This run uses the ASAP7 PDK with modified .lib files. The gates' delay, capacitance and power values were changed, so the results differ from those of the original ASAP7. The other PDK files (.lef, .gds, wire RC) are unchanged.

**src/rtl/gray_counter_if.sv**
```systemverilog
// Control and count signals between a controller and the Gray counter.
// Clock and reset stay outside this bundle as plain ports.
interface gray_counter_if #(
    parameter int WIDTH = 4
) ();
    logic             en;
    logic             up;
    logic             load;
    logic             load_gray;
    logic [WIDTH-1:0] din;
    logic [WIDTH-1:0] bin;
    logic [WIDTH-1:0] gray;
    logic             wrap;

    modport master (
        output en, up, load, load_gray, din,
        input  bin, gray, wrap
    );

    modport slave (
        input  en, up, load, load_gray, din,
        output bin, gray, wrap
    );
endinterface

```
**src/rtl/gray_counter.sv**
```systemverilog
// Up/down counter that keeps binary and Gray-coded copies of its count,
// with parallel load in either format and a registered wrap-around pulse.
module gray_counter #(
    parameter int               WIDTH     = 4,
    parameter logic [WIDTH-1:0] RESET_VAL = '0
) (
    input  logic          clk,
    input  logic          rst,
    gray_counter_if.slave bus
);
    localparam logic [WIDTH-1:0] ONE = {{(WIDTH-1){1'b0}}, 1'b1};

    function automatic logic [WIDTH-1:0] bin2gray(input logic [WIDTH-1:0] b);
        return b ^ (b >> 1);
    endfunction

    function automatic logic [WIDTH-1:0] gray2bin(input logic [WIDTH-1:0] g);
        logic [WIDTH-1:0] b;
        b[WIDTH-1] = g[WIDTH-1];
        for (int i = WIDTH - 2; i >= 0; i--) begin
            b[i] = b[i+1] ^ g[i];
        end
        return b;
    endfunction

    logic [WIDTH-1:0] r_bin;
    logic [WIDTH-1:0] r_gray;
    logic             r_wrap;

    logic [WIDTH-1:0] w_next_bin;
    logic [WIDTH-1:0] w_load_bin;
    logic [WIDTH-1:0] w_load_gray;
    logic             w_wrap;

    always_comb begin
        w_next_bin  = bus.up ? (r_bin + ONE) : (r_bin - ONE);
        // Wrap is decided on the pre-count value: all-ones going up, zero going down.
        w_wrap      = bus.up ? (&r_bin) : ~(|r_bin);
        w_load_bin  = bus.load_gray ? gray2bin(bus.din) : bus.din;
        w_load_gray = bus.load_gray ? bus.din : bin2gray(bus.din);
    end

    always_ff @(posedge clk) begin
        if (rst) begin
            r_bin  <= RESET_VAL;
            r_gray <= bin2gray(RESET_VAL);
            r_wrap <= 1'b0;
        end else if (bus.load) begin
            r_bin  <= w_load_bin;
            r_gray <= w_load_gray;
            r_wrap <= 1'b0;
        end else if (bus.en) begin
            r_bin  <= w_next_bin;
            r_gray <= bin2gray(w_next_bin);
            r_wrap <= w_wrap;
        end else begin
            r_wrap <= 1'b0;
        end
    end

    assign bus.bin  = r_bin;
    assign bus.gray = r_gray;
    assign bus.wrap = r_wrap;
endmodule

```
**src/flat_wrapper.sv**
```systemverilog
// flat-port wrapper written by rule: the top's interface ports become plain ports
module gray_counter_flat 
#(
    parameter int               WIDTH     = 4,
    parameter logic [WIDTH-1:0] RESET_VAL = '0
)
  (clk, rst, bus_en, bus_up, bus_load, bus_load_gray, bus_din, bus_bin, bus_gray, bus_wrap);
  gray_counter_if #(.WIDTH(WIDTH)) bus_i ();
  input  logic clk;
  input  logic rst;
  input wire logic [$bits(bus_i.en)-1:0] bus_en;
  input wire logic [$bits(bus_i.up)-1:0] bus_up;
  input wire logic [$bits(bus_i.load)-1:0] bus_load;
  input wire logic [$bits(bus_i.load_gray)-1:0] bus_load_gray;
  input wire logic [$bits(bus_i.din)-1:0] bus_din;
  output wire logic [$bits(bus_i.bin)-1:0] bus_bin;
  output wire logic [$bits(bus_i.gray)-1:0] bus_gray;
  output wire logic [$bits(bus_i.wrap)-1:0] bus_wrap;
  assign bus_i.en = bus_en;
  assign bus_i.up = bus_up;
  assign bus_i.load = bus_load;
  assign bus_i.load_gray = bus_load_gray;
  assign bus_i.din = bus_din;
  assign bus_bin = bus_i.bin;
  assign bus_gray = bus_i.gray;
  assign bus_wrap = bus_i.wrap;
  gray_counter #(.WIDTH(WIDTH), .RESET_VAL(RESET_VAL)) u_core (.clk(clk), .rst(rst), .bus(bus_i));
endmodule
```
**config.mk**
```make
export PLATFORM = asap7
export DESIGN_NAME = gray_counter_flat
export DESIGN_NICKNAME = d
export VERILOG_FILES = /design/src/rtl/gray_counter_if.sv /design/src/rtl/gray_counter.sv /design/src/flat_wrapper.sv
export SDC_FILE = /design/constraint.sdc
export NUM_CORES = 1
export LEC_CHECK = 0
export ABC_AREA = 1
export BUFFER_PORTS_ARGS = -buffer_cell BUFx4_ASAP7_75t_R
export CORE_ASPECT_RATIO = 0.8
export CORE_MARGIN = 2
export CORE_UTILIZATION = 35
export CORNER = WC
export CTS_CLUSTER_SIZE = 10
export DETAILED_ROUTE_END_ITERATION = 12
export SLEW_MARGIN = 20
export SYNTH_ARGS = -nofsm -noshare
export SYNTH_HDL_FRONTEND = slang
export SYNTH_SLANG_ARGS = --single-unit
export WC_NLDM_LIB_FILES = /design/modified/asap7sc7p5t_AO_RVT_SS_nldm_211120.lib /design/modified/asap7sc7p5t_INVBUF_RVT_SS_nldm_220122.lib /design/modified/asap7sc7p5t_OA_RVT_SS_nldm_211120.lib /design/modified/asap7sc7p5t_SIMPLE_RVT_SS_nldm_211120.lib /design/modified/asap7sc7p5t_SEQ_RVT_SS_nldm_220123.lib
```
**constraint.sdc**
```tcl
# times in ps, capacitances in fF
create_clock -name clk -period 780 [get_ports clk]
set_input_delay 78 -clock clk [delete_from_list [all_inputs] [get_ports clk]]
set_output_delay 78 -clock clk [all_outputs]
set_load 5 [all_outputs]
```
**asap7_excerpts/config.mk**
```make
# Some lines of asap7/config.mk
# A value set with ?= is a default, which the design's own settings replace.
export DONT_USE_CELLS          = *x1p*_ASAP7* *xp*_ASAP7*
export DONT_USE_CELLS          += SDF* ICG*
export PLACE_DENSITY ?= 0.60
export MIN_ROUTING_LAYER       ?= M2
export MIN_CLK_ROUTING_LAYER   ?= M4
export MAX_ROUTING_LAYER       ?= M7
```
**asap7_excerpts/tech.lef**
```lef
# Some lines of asap7/lef/asap7_tech_1x_201209.lef
LAYER M1
  TYPE ROUTING ;
  DIRECTION VERTICAL ;
  PITCH 0.036 ;
  WIDTH 0.018 ;
END M1
LAYER M2
  TYPE ROUTING ;
  DIRECTION HORIZONTAL ;
  WIDTH 0.018 ;
  PITCH 0.045 0.036 ;
END M2
LAYER M3
  TYPE ROUTING ;
  DIRECTION VERTICAL ;
  PITCH 0.036 ;
  WIDTH 0.018 ;
END M3
LAYER M4
  TYPE ROUTING ;
  DIRECTION HORIZONTAL ;
  PITCH 0.048 ;
  WIDTH 0.024 ;
END M4
LAYER M5
  TYPE ROUTING ;
  DIRECTION VERTICAL ;
  PITCH 0.048 ;
  WIDTH 0.024 ;
END M5
LAYER M6
  TYPE ROUTING ;
  DIRECTION HORIZONTAL ;
  PITCH 0.064 ;
  WIDTH 0.032 ;
END M6
LAYER M7
  TYPE ROUTING ;
  DIRECTION VERTICAL ;
  PITCH 0.064 ;
  WIDTH 0.032 ;
  TYPE ROUTING ;
  DIRECTION VERTICAL ;
END M7
# Some lines of asap7/lef/asap7sc7p5t_28_R_1x_220121a.lef
SITE asap7sc7p5t
  CLASS CORE ;
  SIZE 0.054 BY 0.270 ;
END asap7sc7p5t
```
**asap7_excerpts/setRC.tcl**
```tcl
# Some lines of asap7/setRC.tcl
# Resistance in kohm and capacitance in fF, per um of wire. Final timing uses extracted values instead.
set_layer_rc -layer M2 -resistance 4.62311E-02 -capacitance 1.84542E-01
set_layer_rc -layer M3 -resistance 3.63251E-02 -capacitance 1.53955E-01
set_layer_rc -layer M4 -resistance 2.03083E-02 -capacitance 1.89434E-01
set_layer_rc -layer M5 -resistance 1.93005E-02 -capacitance 1.71593E-01
set_layer_rc -layer M6 -resistance 1.18619E-02 -capacitance 1.76146E-01
set_layer_rc -layer M7 -resistance 1.25311E-02 -capacitance 1.47030E-01
set_wire_rc -signal -resistance 3.23151E-02 -capacitance 1.73323E-01
set_wire_rc -clock -resistance 5.13971E-02 -capacitance 1.44549E-01
```
**asap7_excerpts/modified/cells.lib**
```liberty
/* modified .lib (not the original values) */
/* Excerpt of the modified library that the flow read. Cells: for some kinds of gate, the type with
   the most instances after synthesis of run 1. Some cells of the worst setup path after layout of
   run 1 are included. Delay tables are given for some arcs of that path, cut to the rows and
   columns near its slews and loads. Further tables are examples, with their first few index points
   only. Units and nominal conditions, the same in each file, are given once. Other cells,
   attributes and tables are omitted. */
/* /design/modified/asap7sc7p5t_AO_RVT_SS_nldm_211120.lib (modified) */
library (asap7sc7p5t_AO_RVT_SS_nldm_211120) {
  delay_model : table_lookup;
  capacitive_load_unit (1,ff);
  leakage_power_unit : "1pW";
  time_unit : "1ps";
  voltage_unit : "1V";
  input_threshold_pct_fall : 50;
  input_threshold_pct_rise : 50;
  nom_voltage : 0.63;
  output_threshold_pct_fall : 50;
  output_threshold_pct_rise : 50;
  slew_lower_threshold_pct_fall : 10;
  slew_lower_threshold_pct_rise : 10;
  slew_upper_threshold_pct_fall : 90;
  slew_upper_threshold_pct_rise : 90;
  lu_table_template (delay_template_7x7_x1) {
    variable_1 : input_net_transition;
    variable_2 : total_output_net_capacitance;
  }
  power_lut_template (power_template_7x7_x1) {
    variable_1 : input_transition_time;
    variable_2 : total_output_net_capacitance;
  }
  cell (AOI21x1_ASAP7_75t_R) {
    area : 0.11664;
    leakage_power () {
      value : 2839.77;
    }
    pin (Y) {
      direction : output;
      function : "(!A1 * !B) + (!A2 * !B)";
      timing () {
        related_pin : "A1";
        timing_sense : negative_unate;
        timing_type : combinational;
        cell_rise (delay_template_7x7_x1) {
          index_1 ("5, 10, 20");
          index_2 ("0.36, 0.72, 1.44");
          values ( \
            "10.4787, 12.6173, 16.7351", \
            "11.5131, 13.6673, 17.8447", \
            "13.4706, 15.7299, 19.9294" \
          );
        }
      }
      internal_power () {
        related_pin : "B";
        when : "(!A1 * !A2)";
        rise_power (power_template_7x7_x1) {
          index_1 ("5, 10");
          index_2 ("0.36, 0.72");
          values ( \
            "0.298971, 0.302632", \
            "0.293819, 0.295761" \
          );
        }
      }
    }
    pin (A1) {
      direction : input;
      capacitance : 1.01916;
    }
    pin (A2) {
      direction : input;
      capacitance : 0.876498;
    }
    pin (B) {
      direction : input;
      capacitance : 1.05569;
    }
  }
}
/* /design/modified/asap7sc7p5t_INVBUF_RVT_SS_nldm_220122.lib (modified) */
library (asap7sc7p5t_INVBUF_RVT_SS_nldm_211120) {
  lu_table_template (delay_template_7x7_x1) {
    variable_1 : input_net_transition;
    variable_2 : total_output_net_capacitance;
  }
  cell (BUFx2_ASAP7_75t_R) {
    area : 0.0729;
    leakage_power () {
      value : 1867.04;
    }
    pin (Y) {
      direction : output;
      function : "A";
    }
    pin (A) {
      direction : input;
      capacitance : 0.491305;
    }
  }
  cell (BUFx4_ASAP7_75t_R) {
    area : 0.10206;
    pin (Y) {
      direction : output;
      function : "A";
      timing () {
        related_pin : "A";
        timing_sense : positive_unate;
        timing_type : combinational;
        cell_rise (delay_template_7x7_x1) {
          index_1 ("20, 40, 80");
          index_2 ("2.88, 5.76");
          values ( \
            "37.3229, 43.062", \
            "44.6969, 50.4005", \
            "57.4155, 63.2402" \
          );
        }
      }
    }
    pin (A) {
      direction : input;
      capacitance : 0.496043;
    }
  }
  cell (INVx1_ASAP7_75t_R) {
    area : 0.04374;
    leakage_power () {
      value : 1053.67;
    }
    pin (Y) {
      direction : output;
      function : "!A";
      timing () {
        related_pin : "A";
        timing_sense : negative_unate;
        timing_type : combinational;
        cell_rise (delay_template_7x7_x1) {
          index_1 ("40, 80");
          index_2 ("2.88, 5.76");
          values ( \
            "40.9654, 61.4349", \
            "55.4156, 78.2977" \
          );
        }
      }
    }
    pin (A) {
      direction : input;
      capacitance : 0.44565;
    }
  }
}
/* /design/modified/asap7sc7p5t_OA_RVT_SS_nldm_211120.lib (modified) */
library (asap7sc7p5t_OA_RVT_SS_nldm_211120) {
  lu_table_template (delay_template_7x7_x1) {
    variable_1 : input_net_transition;
    variable_2 : total_output_net_capacitance;
  }
  power_lut_template (power_template_7x7_x1) {
    variable_1 : input_transition_time;
    variable_2 : total_output_net_capacitance;
  }
  cell (OA21x2_ASAP7_75t_R) {
    area : 0.10206;
    leakage_power () {
      value : 3793.43;
    }
    pin (Y) {
      direction : output;
      function : "(A1 * B) + (A2 * B)";
      timing () {
        related_pin : "A1";
        timing_sense : positive_unate;
        timing_type : combinational;
        cell_rise (delay_template_7x7_x1) {
          index_1 ("5, 10, 20");
          index_2 ("1.44, 2.88, 5.76");
          values ( \
            "36.5387, 43.5594, 55.8132", \
            "38.3914, 45.4217, 57.6795", \
            "42.5686, 49.5655, 61.8326" \
          );
        }
      }
      internal_power () {
        related_pin : "B";
        when : "(!A1 * A2)";
        rise_power (power_template_7x7_x1) {
          index_1 ("5, 10, 20");
          index_2 ("1.44, 2.88, 5.76");
          values ( \
            "0.203728, 0.212677, 0.221016", \
            "0.200877, 0.209512, 0.217994", \
            "0.196063, 0.203882, 0.212352" \
          );
        }
      }
    }
    pin (A1) {
      direction : input;
      capacitance : 0.425794;
    }
    pin (A2) {
      direction : input;
      capacitance : 0.450627;
    }
    pin (B) {
      direction : input;
      capacitance : 0.441235;
    }
  }
}
/* /design/modified/asap7sc7p5t_SIMPLE_RVT_SS_nldm_211120.lib (modified) */
library (asap7sc7p5t_SIMPLE_RVT_SS_nldm_211120) {
  lu_table_template (delay_template_7x7_x1) {
    variable_1 : input_net_transition;
    variable_2 : total_output_net_capacitance;
  }
  cell (AND2x2_ASAP7_75t_R) {
    area : 0.08748;
    leakage_power () {
      value : 4562.09;
    }
    pin (Y) {
      direction : output;
      function : "(A * B)";
      timing () {
        related_pin : "A";
        timing_sense : positive_unate;
        timing_type : combinational;
        cell_rise (delay_template_7x7_x1) {
          index_1 ("5, 10, 20");
          index_2 ("1.44, 2.88");
          values ( \
            "23.7985, 28.5704", \
            "24.9978, 29.7673", \
            "27.201, 31.9556" \
          );
        }
      }
    }
    pin (A) {
      direction : input;
      capacitance : 0.322197;
    }
    pin (B) {
      direction : input;
      capacitance : 0.353079;
    }
  }
  cell (FAx1_ASAP7_75t_R) {
    area : 0.20412;
    leakage_power () {
      value : 4512.29;
    }
    pin (CON) {
      direction : output;
      function : "(!A * !B) + (!A * !CI) + (!B * !CI)";
      timing () {
        related_pin : "A";
        timing_sense : negative_unate;
        timing_type : combinational;
        cell_rise (delay_template_7x7_x1) {
          index_1 ("5, 10, 20");
          index_2 ("0.72, 1.44");
          values ( \
            "21.4778, 28.3488", \
            "22.7324, 29.6244", \
            "24.9485, 31.865" \
          );
        }
      }
    }
    pin (SN) {
      direction : output;
      function : "(A * B * !CI) + (A * !B * CI) + (!A * B * CI) + (!A * !B * !CI)";
    }
    pin (A) {
      direction : input;
      capacitance : 1.69823;
    }
    pin (B) {
      direction : input;
      capacitance : 1.85817;
    }
    pin (CI) {
      direction : input;
      capacitance : 1.41006;
    }
  }
  cell (NAND2x1_ASAP7_75t_R) {
    area : 0.08748;
    leakage_power () {
      value : 1754.23;
    }
    pin (Y) {
      direction : output;
      function : "(!A) + (!B)";
      timing () {
        related_pin : "A";
        timing_sense : negative_unate;
        timing_type : combinational;
        cell_rise (delay_template_7x7_x1) {
          index_1 ("5, 10, 20");
          index_2 ("0.72, 1.44");
          values ( \
            "15.3981, 20.2807", \
            "17.0895, 22.0139", \
            "20.7286, 25.6232" \
          );
        }
      }
    }
    pin (A) {
      direction : input;
      capacitance : 0.887903;
    }
    pin (B) {
      direction : input;
      capacitance : 0.887466;
    }
  }
  cell (NOR2x1_ASAP7_75t_R) {
    area : 0.08748;
    leakage_power () {
      value : 1988.22;
    }
    pin (Y) {
      direction : output;
      function : "(!A * !B)";
      timing () {
        related_pin : "A";
        timing_sense : negative_unate;
        timing_type : combinational;
        cell_rise (delay_template_7x7_x1) {
          index_1 ("5, 10, 20");
          index_2 ("0.72, 1.44, 2.88");
          values ( \
            "13.8053, 18.4089, 27.5156", \
            "15.421, 20.0588, 29.2029", \
            "18.2182, 22.8906, 32.0904" \
          );
        }
      }
    }
    pin (A) {
      direction : input;
      capacitance : 0.799174;
    }
    pin (B) {
      direction : input;
      capacitance : 0.812306;
    }
  }
  cell (XNOR2x1_ASAP7_75t_R) {
    area : 0.17496;
    leakage_power () {
      value : 5949.3;
    }
    pin (Y) {
      direction : output;
      function : "(A * B) + (!A * !B)";
      timing () {
        related_pin : "A";
        timing_sense : positive_unate;
        timing_type : combinational;
        when : "B";
        cell_rise (delay_template_7x7_x1) {
          index_1 ("5, 10, 20");
          index_2 ("0.72, 1.44");
          values ( \
            "27.6935, 31.0303", \
            "29.1012, 32.3606", \
            "32.4698, 35.609" \
          );
        }
      }
    }
    pin (A) {
      direction : input;
      capacitance : 1.03089;
    }
    pin (B) {
      direction : input;
      capacitance : 1.03742;
    }
  }
}
/* /design/modified/asap7sc7p5t_SEQ_RVT_SS_nldm_220123.lib (modified) */
library (asap7sc7p5t_SEQ_RVT_SS_nldm_220123) {
  lu_table_template (delay_template_7x7) {
    variable_1 : input_net_transition;
    variable_2 : total_output_net_capacitance;
  }
  power_lut_template (passive_power_template_7x1) {
    variable_1 : input_transition_time;
  }
  cell (DFFHQNx1_ASAP7_75t_R) {
    area : 0.2916;
    leakage_power () {
      value : 4124.19;
    }
    pin (QN) {
      direction : output;
      function : "IQN";
      timing () {
        related_pin : "CLK";
        timing_sense : non_unate;
        timing_type : rising_edge;
        cell_fall (delay_template_7x7) {
          index_1 ("10, 20");
          index_2 ("2.88, 5.76, 11.52");
          values ( \
            "62.6627, 75.6133, 96.8252", \
            "65.1171, 78.0728, 99.2474" \
          );
        }
      }
    }
    pin (CLK) {
      direction : input;
      capacitance : 0.326046;
      internal_power () {
        when : "(!D * !QN)";
        fall_power (passive_power_template_7x1) {
          index_1 ("5, 10");
          values ( \
            "0.695005, 0.691766" \
          );
        }
      }
    }
    pin (D) {
      direction : input;
      capacitance : 0.38305;
    }
    ff (IQN,IQNN) {
      clocked_on : "CLK";
      next_state : "!D";
    }
  }
}
```
The following results are with the modified .lib, not the original.
-- Use of the excerpt's cells after synthesis of run 1
- instances and area (cell ; count ; area of all instances (sq um)):
    INVx1 ; 17 ; 0.744
    AOI21x1 ; 10 ; 1.166
    DFFHQNx1 ; 8 ; 2.333
    OA21x2 ; 8 ; 0.816
    NOR2x1 ; 8 ; 0.700
    NAND2x1 ; 6 ; 0.525
    AND2x2 ; 3 ; 0.262
    XNOR2x1 ; 2 ; 0.350
    BUFx2 ; 2 ; 0.146
    FAx1 ; 1 ; 0.204
    other types (17) ; 29 ; 3.441
    total ; 94 ; 10.687

-- Slew, load and delay along the final worst setup path of run 1
With extracted wires. A load is pins plus wire; the timer also models wire resistance, so a delay can differ from the table's value at that load.
- path kind: reg2out
- clock arrival at the launching flip-flop: 49.7 ps
- arc by arc (cell ; pins ; edges ; wire delay to the input (ps) ; input transition (ps) ; fanout ; load (fF) ; arc delay (ps)):
    DFFHQNx1 ; CLK to QN ; rise to fall ; 0.0 ; 17.7 ; 5 ; 5.20 ; 74.7
    INVx1 ; A to Y ; fall to rise ; 0.3 ; 54.4 ; 4 ; 3.93 ; 53.8
    BUFx4 ; A to Y ; rise to rise ; 0.3 ; 75.6 ; 1 ; 5.17 ; 60.4
- arrival: 239.7 ps
- data required time: 702.0 ps
- path slack: 462.3 ps

The following results are with the modified .lib, not the original.
==> results of run 1 <==
## worst paths after layout
| kind | start | end | slack [ps] |
|---|---|---|---|
| setup / recovery | u_core.bus.bin[0]$_SDFFE_PP0P_ | bus_bin[0] | 462 |
| hold / removal | rst | u_core.bus.bin[0]$_SDFFE_PP0P_ | 53 |
| setup reg to reg | u_core.bus.bin[0]$_SDFFE_PP0P_ | u_core.bus.bin[1]$_SDFFE_PP0P_ | 463 |
| hold reg to reg | u_core.bus.gray[2]$_SDFFE_PP0P_ | u_core.bus.gray[2]$_SDFFE_PP0P_ | 112 |
## worst max-delay path, cell delays in order, from the launching register on
cell,delay [ps]
DFFHQNx1,75
INVx1,54
BUFx4,60
## cell families after synthesis
family / count (synthesis) / synth area share [%]
AO/OA/AOI/OAI: 30 / 31.0
buffers and inverters: 25 / 13.4
AND/OR/NAND/NOR: 23 / 20.9
flip-flops: 8 / 21.8
XOR/XNOR: 7 / 11.1
adder cells (fa/ha/maj): 1 / 1.91
## layer usage
layer	track usage, %	vias up	routed length (um)
M4	2.36	12	20
M7	0	-	0
M1	-	323	-
M5	0.937	0	13
M3	5.07	36	90
M6	0	0	0
M2	6.95	417	88
## stage by stage
step | power [mW] | setup WS [ps] | hold slack [ps]
2_1_floorplan | 0.0336 | 444 | 72.6
3_3_place_gp | 0.0380 | 458 | 107
3_5_place_dp | 0.0380 | 453 | 107
4_1_cts | 0.0449 | 460 | 52.7
5_1_grt | 0.0461 | 448 | 51.7
6_report | 0.0447 | 462 | 53.0
## cell type report
class,count,area [um^2],area share [%]
multi-input combinational,61,6.93,52.0
sequential,8,2.33,17.5
inverter,21,1.02,7.66
timing repair buffer,18,1.84,13.8
tap,34,0.991,7.44
clock buffer,3,0.219,1.64
## sequential cells by signal, summed over array words and instances (netlist names)
signal	flops
u_core.bus.bin	3
u_core.bus.wrap	1
u_core.bus.gray	4
## cell usage after synthesis (all sizes together)
| cell | count | area share (%) |
|---|---|---|
| NAND3 | 1 | 1.5 |
| AND2 | 3 | 2.5 |
| NAND2 | 6 | 4.9 |
| AND3 | 2 | 1.6 |
| XOR2 | 3 | 4.8 |
| INV | 21 | 9.5 |
| OA211 | 1 | 1.1 |
| DFFHQN | 8 | 22 |
| OA21 | 8 | 7.6 |
| BUF | 4 | 3.8 |
| XNOR2 | 4 | 6.3 |
| AO22 | 3 | 3.7 |
| AND4 | 1 | 0.95 |
| AO21 | 4 | 3.3 |
| NOR3 | 1 | 1.5 |
| OAI21 | 4 | 4.4 |
| FA | 1 | 1.9 |
| NOR2 | 9 | 7.9 |
| AOI21 | 10 | 11 |
## power groups by stage
stage | clock (mW) | sequential, mW | combinational (mW)
after floorplan | 0 | 0.0176 | 0.0159
after global placement | 0 | 0.0179 | 0.0200
after detailed placement | 0 | 0.0179 | 0.0200
after CTS | 0.00724 | 0.0175 | 0.0201
after global routing | 0.00771 | 0.0176 | 0.0208
final | 0.00724 | 0.0175 | 0.0199
==> impl_metrics.csv, run 1 <==
group,metric,value,unit
synthesis,ys_seq_area_share,21.8,%
power_and_ir_drop,power_switching,12.4,uW
detailed_routing,antenna_left,0,
power_and_ir_drop,sw_frac_of_total,27.8,%
clocking,cts_resized,0,
timing,finalSetupTns,0,ps
layout,syn2layout_area_growth,24.7,%
clocking,clkTransAtPathRegs,18,ps
clocking,htreeDepth,1,
placement,dpl_cell_area,13.1,um^2
synthesis,yosysUniqueCellTypes,27,
critical_path,critical_path_required,702,ps
timing,finalCritPeriodShare,40.7,%
critical_path,worst-setup-path-type,"reg -> out",
timing,rsz0062_at_grt,"no",
global_routing,grt_max_degree,7,
synthesis,synthesis.area,10.7,um^2
detailed_routing,drt_iter0_drc,14,
timing,hold_violations,0,
detailed_routing,viasPerCell,5.43,
clocking,clkLatencyLatePin,52,ps
global_routing,grt_use_total,3.10,%
critical_path,cp_max_fo,5,
power_and_ir_drop,p_comb_share,44.6,%
power_and_ir_drop,seq_power_share,39.2,%
detailed_routing,drt_pre_antenna_iters,3,
placement,dp_hpwl,187,um
critical_path,r2r_cells,6,
synthesis,syn_inst,94,
floorplan,die_area,91.0,um^2
floorplan,fp.coreArea,28.0,um^2
layout,mostFrequentLayoutCells,"BUFx4, INVx1, AOI21x1",
placement,portBuffers,18,
hold_path,whs_path_depth,2,
layout,fin_area,13.3,um^2
critical_path,critPathArrivalTime,240,ps
floorplan,io_pins,19,
clocking,cts_root_buf,"BUFx2",
timing,skew,4.20,ps
synthesis,synth-seq-cells,8,
placement,gp_congestion,0.513,
layout,num_antenna_cells,0,
timing,max_freq,3.15,GHz
layout,postLayoutCoreUtil,47.6,%
power_and_ir_drop,power.density,3360,mW/mm^2
timing,setup_viol,0,
layout,stdcell_count,145,
detailed_routing,routedWlPerCell,1.47,um
clocking,postCtsSetupBuffers,0,
timing,tightestPinTransition,78.3,ps
synthesis,avgSynthCellArea,0.114,um^2
job,cap_violations,0,
floorplan,rows,17,
power_and_ir_drop,vdd_drop_max,0.598,mV
power_and_ir_drop,power.leakage,205,nW
power_and_ir_drop,clkPwrFrac,16.2,%
critical_path,worstSetupStartpointType,"register",
hold_path,min_path_type,"in -> reg",
clocking,tritoncts,"built",
timing,relSlewSlack,75.5,%
clocking,cts_buffer_depth,2,
global_routing,grt_pass1_vias,775,
floorplan,die_h,8.94,um
layout,mostFrequentLayoutCell,"BUFx4",
floorplan,start_util,38.2,%
detailed_routing,via_count,788,
outcome,status,"finished, final reports clean",
synthesis,yosysWarnings,1,
layout,drive_above_1_share,36.9,%
detailed_routing,drt-total-wl,213,um
timing,slew_viol_final,0,
synthesis,synthesis.nets,105,
power_and_ir_drop,power.internal,32.1,uW
layout,fin_nets,124,
clocking,postCtsHoldBufs,0,
critical_path,end_kind,"primary output",
floorplan,die_x,10.2,um
placement,place_inst,142,
clocking,cts_sinks,8,
global_routing,grt_overflow,0,
timing,period_needed,318,ps
layout,nFillCells,159,
detailed_routing,drc,0,
global_routing,grt_pass1_wl,355,um
clocking,numCtsBuffers,3,
Note: power is estimated with default switching activity, not from simulation.
==> run 2, diff against run 1 <==
==> constraint.sdc (replaced) <==
# times in ps, capacitances in fF
create_clock -name clk -period 288 [get_ports clk]
set_input_delay 28.8 -clock clk [delete_from_list [all_inputs] [get_ports clk]]
set_output_delay 28.8 -clock clk [all_outputs]
set_load 5 [all_outputs]
The following results are with the modified .lib, not the original.
==> run 2 against run 1 <==
- wire length up 3.3%
- combinational power rose to 2.9 times the previous value
- register-to-register slack worse by 440 ps
- largest cell class unchanged
- worst hold slack worse by 30 ps
- power rose to 2.8 times the previous value
- sequential share of layout area down 0.61 points
- final cell count up 3.4%
- core utilization up 1.7 points
- first-iteration DRC count down 93%
- clock skew down 2.1 ps
- global-route usage up 0.056 points
==> impl_metrics.csv, run 2 (synthesis results as in run 1) <==
group,metric,value,unit
outcome,status,"finished, final reports clean",
detailed_routing,drt-total-wl,220,um
placement,dp_hpwl,187,um
layout,largest_register_ffs,4,
critical_path,path_cells,"INVx3 > FAx1 > XNOR2x1 > INVx3 > AOI21x1 > OAI21x1 > AOI21x1",
critical_path,end_kind,"register",
power_and_ir_drop,power.density,9060,mW/mm^2
critical_path,critical_path_required,327,ps
critical_path,cp_max_fo,4,
clocking,cts_sinks,8,
detailed_routing,drc,0,
hold_path,holdCritStartpoint,"rst",
layout,syn2layout_area_growth,29.2,%
layout,multi_input_area,6.93,um^2
clocking,cts_resized,0,
timing,max_freq,3.72,GHz
timing,whs,23.2,ps
timing,fin_ws,19.1,ps
floorplan,rows,17,
job,cap_violations,0,
critical_path,r2r-end,"u_core.bus.gray[2]$_SDFFE_PP0P_",
clocking,htreeDepth,1,
global_routing,grt_overflow,0,
placement,gp_congestion,0.507,
floorplan,die_area,91.0,um^2
power_and_ir_drop,power.leakage,216,nW
clocking,cts_buffer_depth,2,
layout,mostFrequentLayoutCell,"BUFx4",
floorplan,fp.coreArea,28.0,um^2
critical_path,reg2reg_slack,19,ps
timing,slew_viol_final,0,
placement,dpl_worst_slack,9.50,ps
hold_path,holdPathEnd,"u_core.bus.bin[0]$_SDFFE_PP0P_",
power_and_ir_drop,vdd_drop_max,1.78,mV
timing,tightestPinTransition,82.3,ps
critical_path,cp_slowest_cell,"DFFHQNx1",
critical_path,worst-setup-path-type,"reg -> reg",
layout,mostFrequentLayoutCells,"BUFx4, INVx1, AOI21x1",
layout,seqCellArea,2.33,um^2
placement,place_inst,145,
floorplan,die_h,8.94,um
hold_path,whs_path_depth,3,
global_routing,grt_pass1_wl,360,um
global_routing,grt_use_total,3.16,%
clocking,clkLatencyLatePin,52,ps
timing,relSlewSlack,74.3,%
timing,rsz0062_at_grt,"no",
floorplan,io_pins,19,
clocking,numCtsBuffers,3,
timing,finalCritPeriodShare,93.4,%
floorplan,die_x,10.2,um
timing,setup_viol,0,
layout,nFillCells,148,
placement,portBuffers,18,
detailed_routing,antenna_left,0,
detailed_routing,viasPerCell,5.41,
floorplan,start_util,38.2,%
critical_path,critPathArrivalTime,307,ps
detailed_routing,via_count,811,
hold_path,min_path_type,"in -> reg",
critical_path,r2r_cells,7,
critical_path,worstSetupStartpointType,"register",
clocking,clkTransAtPathRegs,21,ps
layout,num_antenna_cells,0,
clocking,cts_root_buf,"BUFx2",
detailed_routing,drt_pre_antenna_iters,2,
clocking,tritoncts,"built",
detailed_routing,routedWlPerCell,1.47,um
layout,fin_nets,129,
layout,drive_above_1_share,41.4,%
critical_path,slowest_delay,69,ps
critical_path,r2r-start,"u_core.bus.bin[1]$_SDFFE_PP0P_",
timing,hold_violations,0,
detailed_routing,drt_iter0_drc,1,
global_routing,grt_max_degree,7,
timing,skew,2.13,ps
global_routing,grt_pass1_vias,806,
timing,period_needed,269,ps
timing,finalSetupTns,0,ps
layout,stdcell_count,150,
## run 2: metrics by stage
stage | util (%) | area [um^2] | total power, mW
after CTS | 48.7 | 13.6 | 0.125
after detailed placement | 47.9 | 13.4 | 0.106
final | 49.3 | 13.8 | 0.125
after floorplan | - | 10.7 | 0.0909
after global placement | 47.9 | 13.4 | 0.106
after global routing | 49.3 | 13.8 | 0.130
## run 2: how the worst max path moves through the flow
stage	start	end	depth (start not counted)
after floorplan	u_core.bus.bin[1]$_SDFFE_PP0P_	u_core.bus.gray[2]$_SDFFE_PP0P_	7
after global placement	bus_up	u_core.bus.bin[1]$_SDFFE_PP0P_	7
after detailed placement	u_core.bus.bin[1]$_SDFFE_PP0P_	u_core.bus.gray[2]$_SDFFE_PP0P_	7
after CTS	u_core.bus.bin[1]$_SDFFE_PP0P_	u_core.bus.gray[2]$_SDFFE_PP0P_	7
after global routing	u_core.bus.bin[1]$_SDFFE_PP0P_	u_core.bus.gray[2]$_SDFFE_PP0P_	7
final	u_core.bus.bin[1]$_SDFFE_PP0P_	u_core.bus.gray[2]$_SDFFE_PP0P_	7
## run 2: metal layers
| metal | track usage, % | wire [um] |
|---|---|---|
| M6 | 0 | 0 |
| M5 | 1.03 | 13 |
| M7 | 0 | 0 |
| M4 | 2.13 | 20 |
| M3 | 5.67 | 94 |
| M2 | 6.68 | 92 |
## run 2: layout make-up
cell class                 instances  area share, %
tap                               34           7.18
multi-input combinational         61           50.2
inverter                          21           7.81
timing repair buffer              23           16.4
clock buffer                       3           1.58
sequential                         8           16.9
## run 2: power breakdown
group          internal [mW]  total (mW)  switching [mW]
clock                 0.0122      0.0200         0.00776
sequential            0.0451      0.0472         0.00205
combinational         0.0330      0.0580          0.0248
total                 0.0903       0.125          0.0346
## run 2: critical path, delay by kind of cell (launching register included)
family / cells / cell delay (ps)
xor+xnor: 1 / 53
compound gates: 3 / 55
fa+ha+maj: 1 / 30
buf+inv: 2 / 47
flops: 1 / 69
## run 2: repair_timing
item,4_1_cts,5_1_grt
hold endpoints to repair,0,1
hold buffers,0,1
endpoints found under the setup margin,0,1
setup buffers,0,1
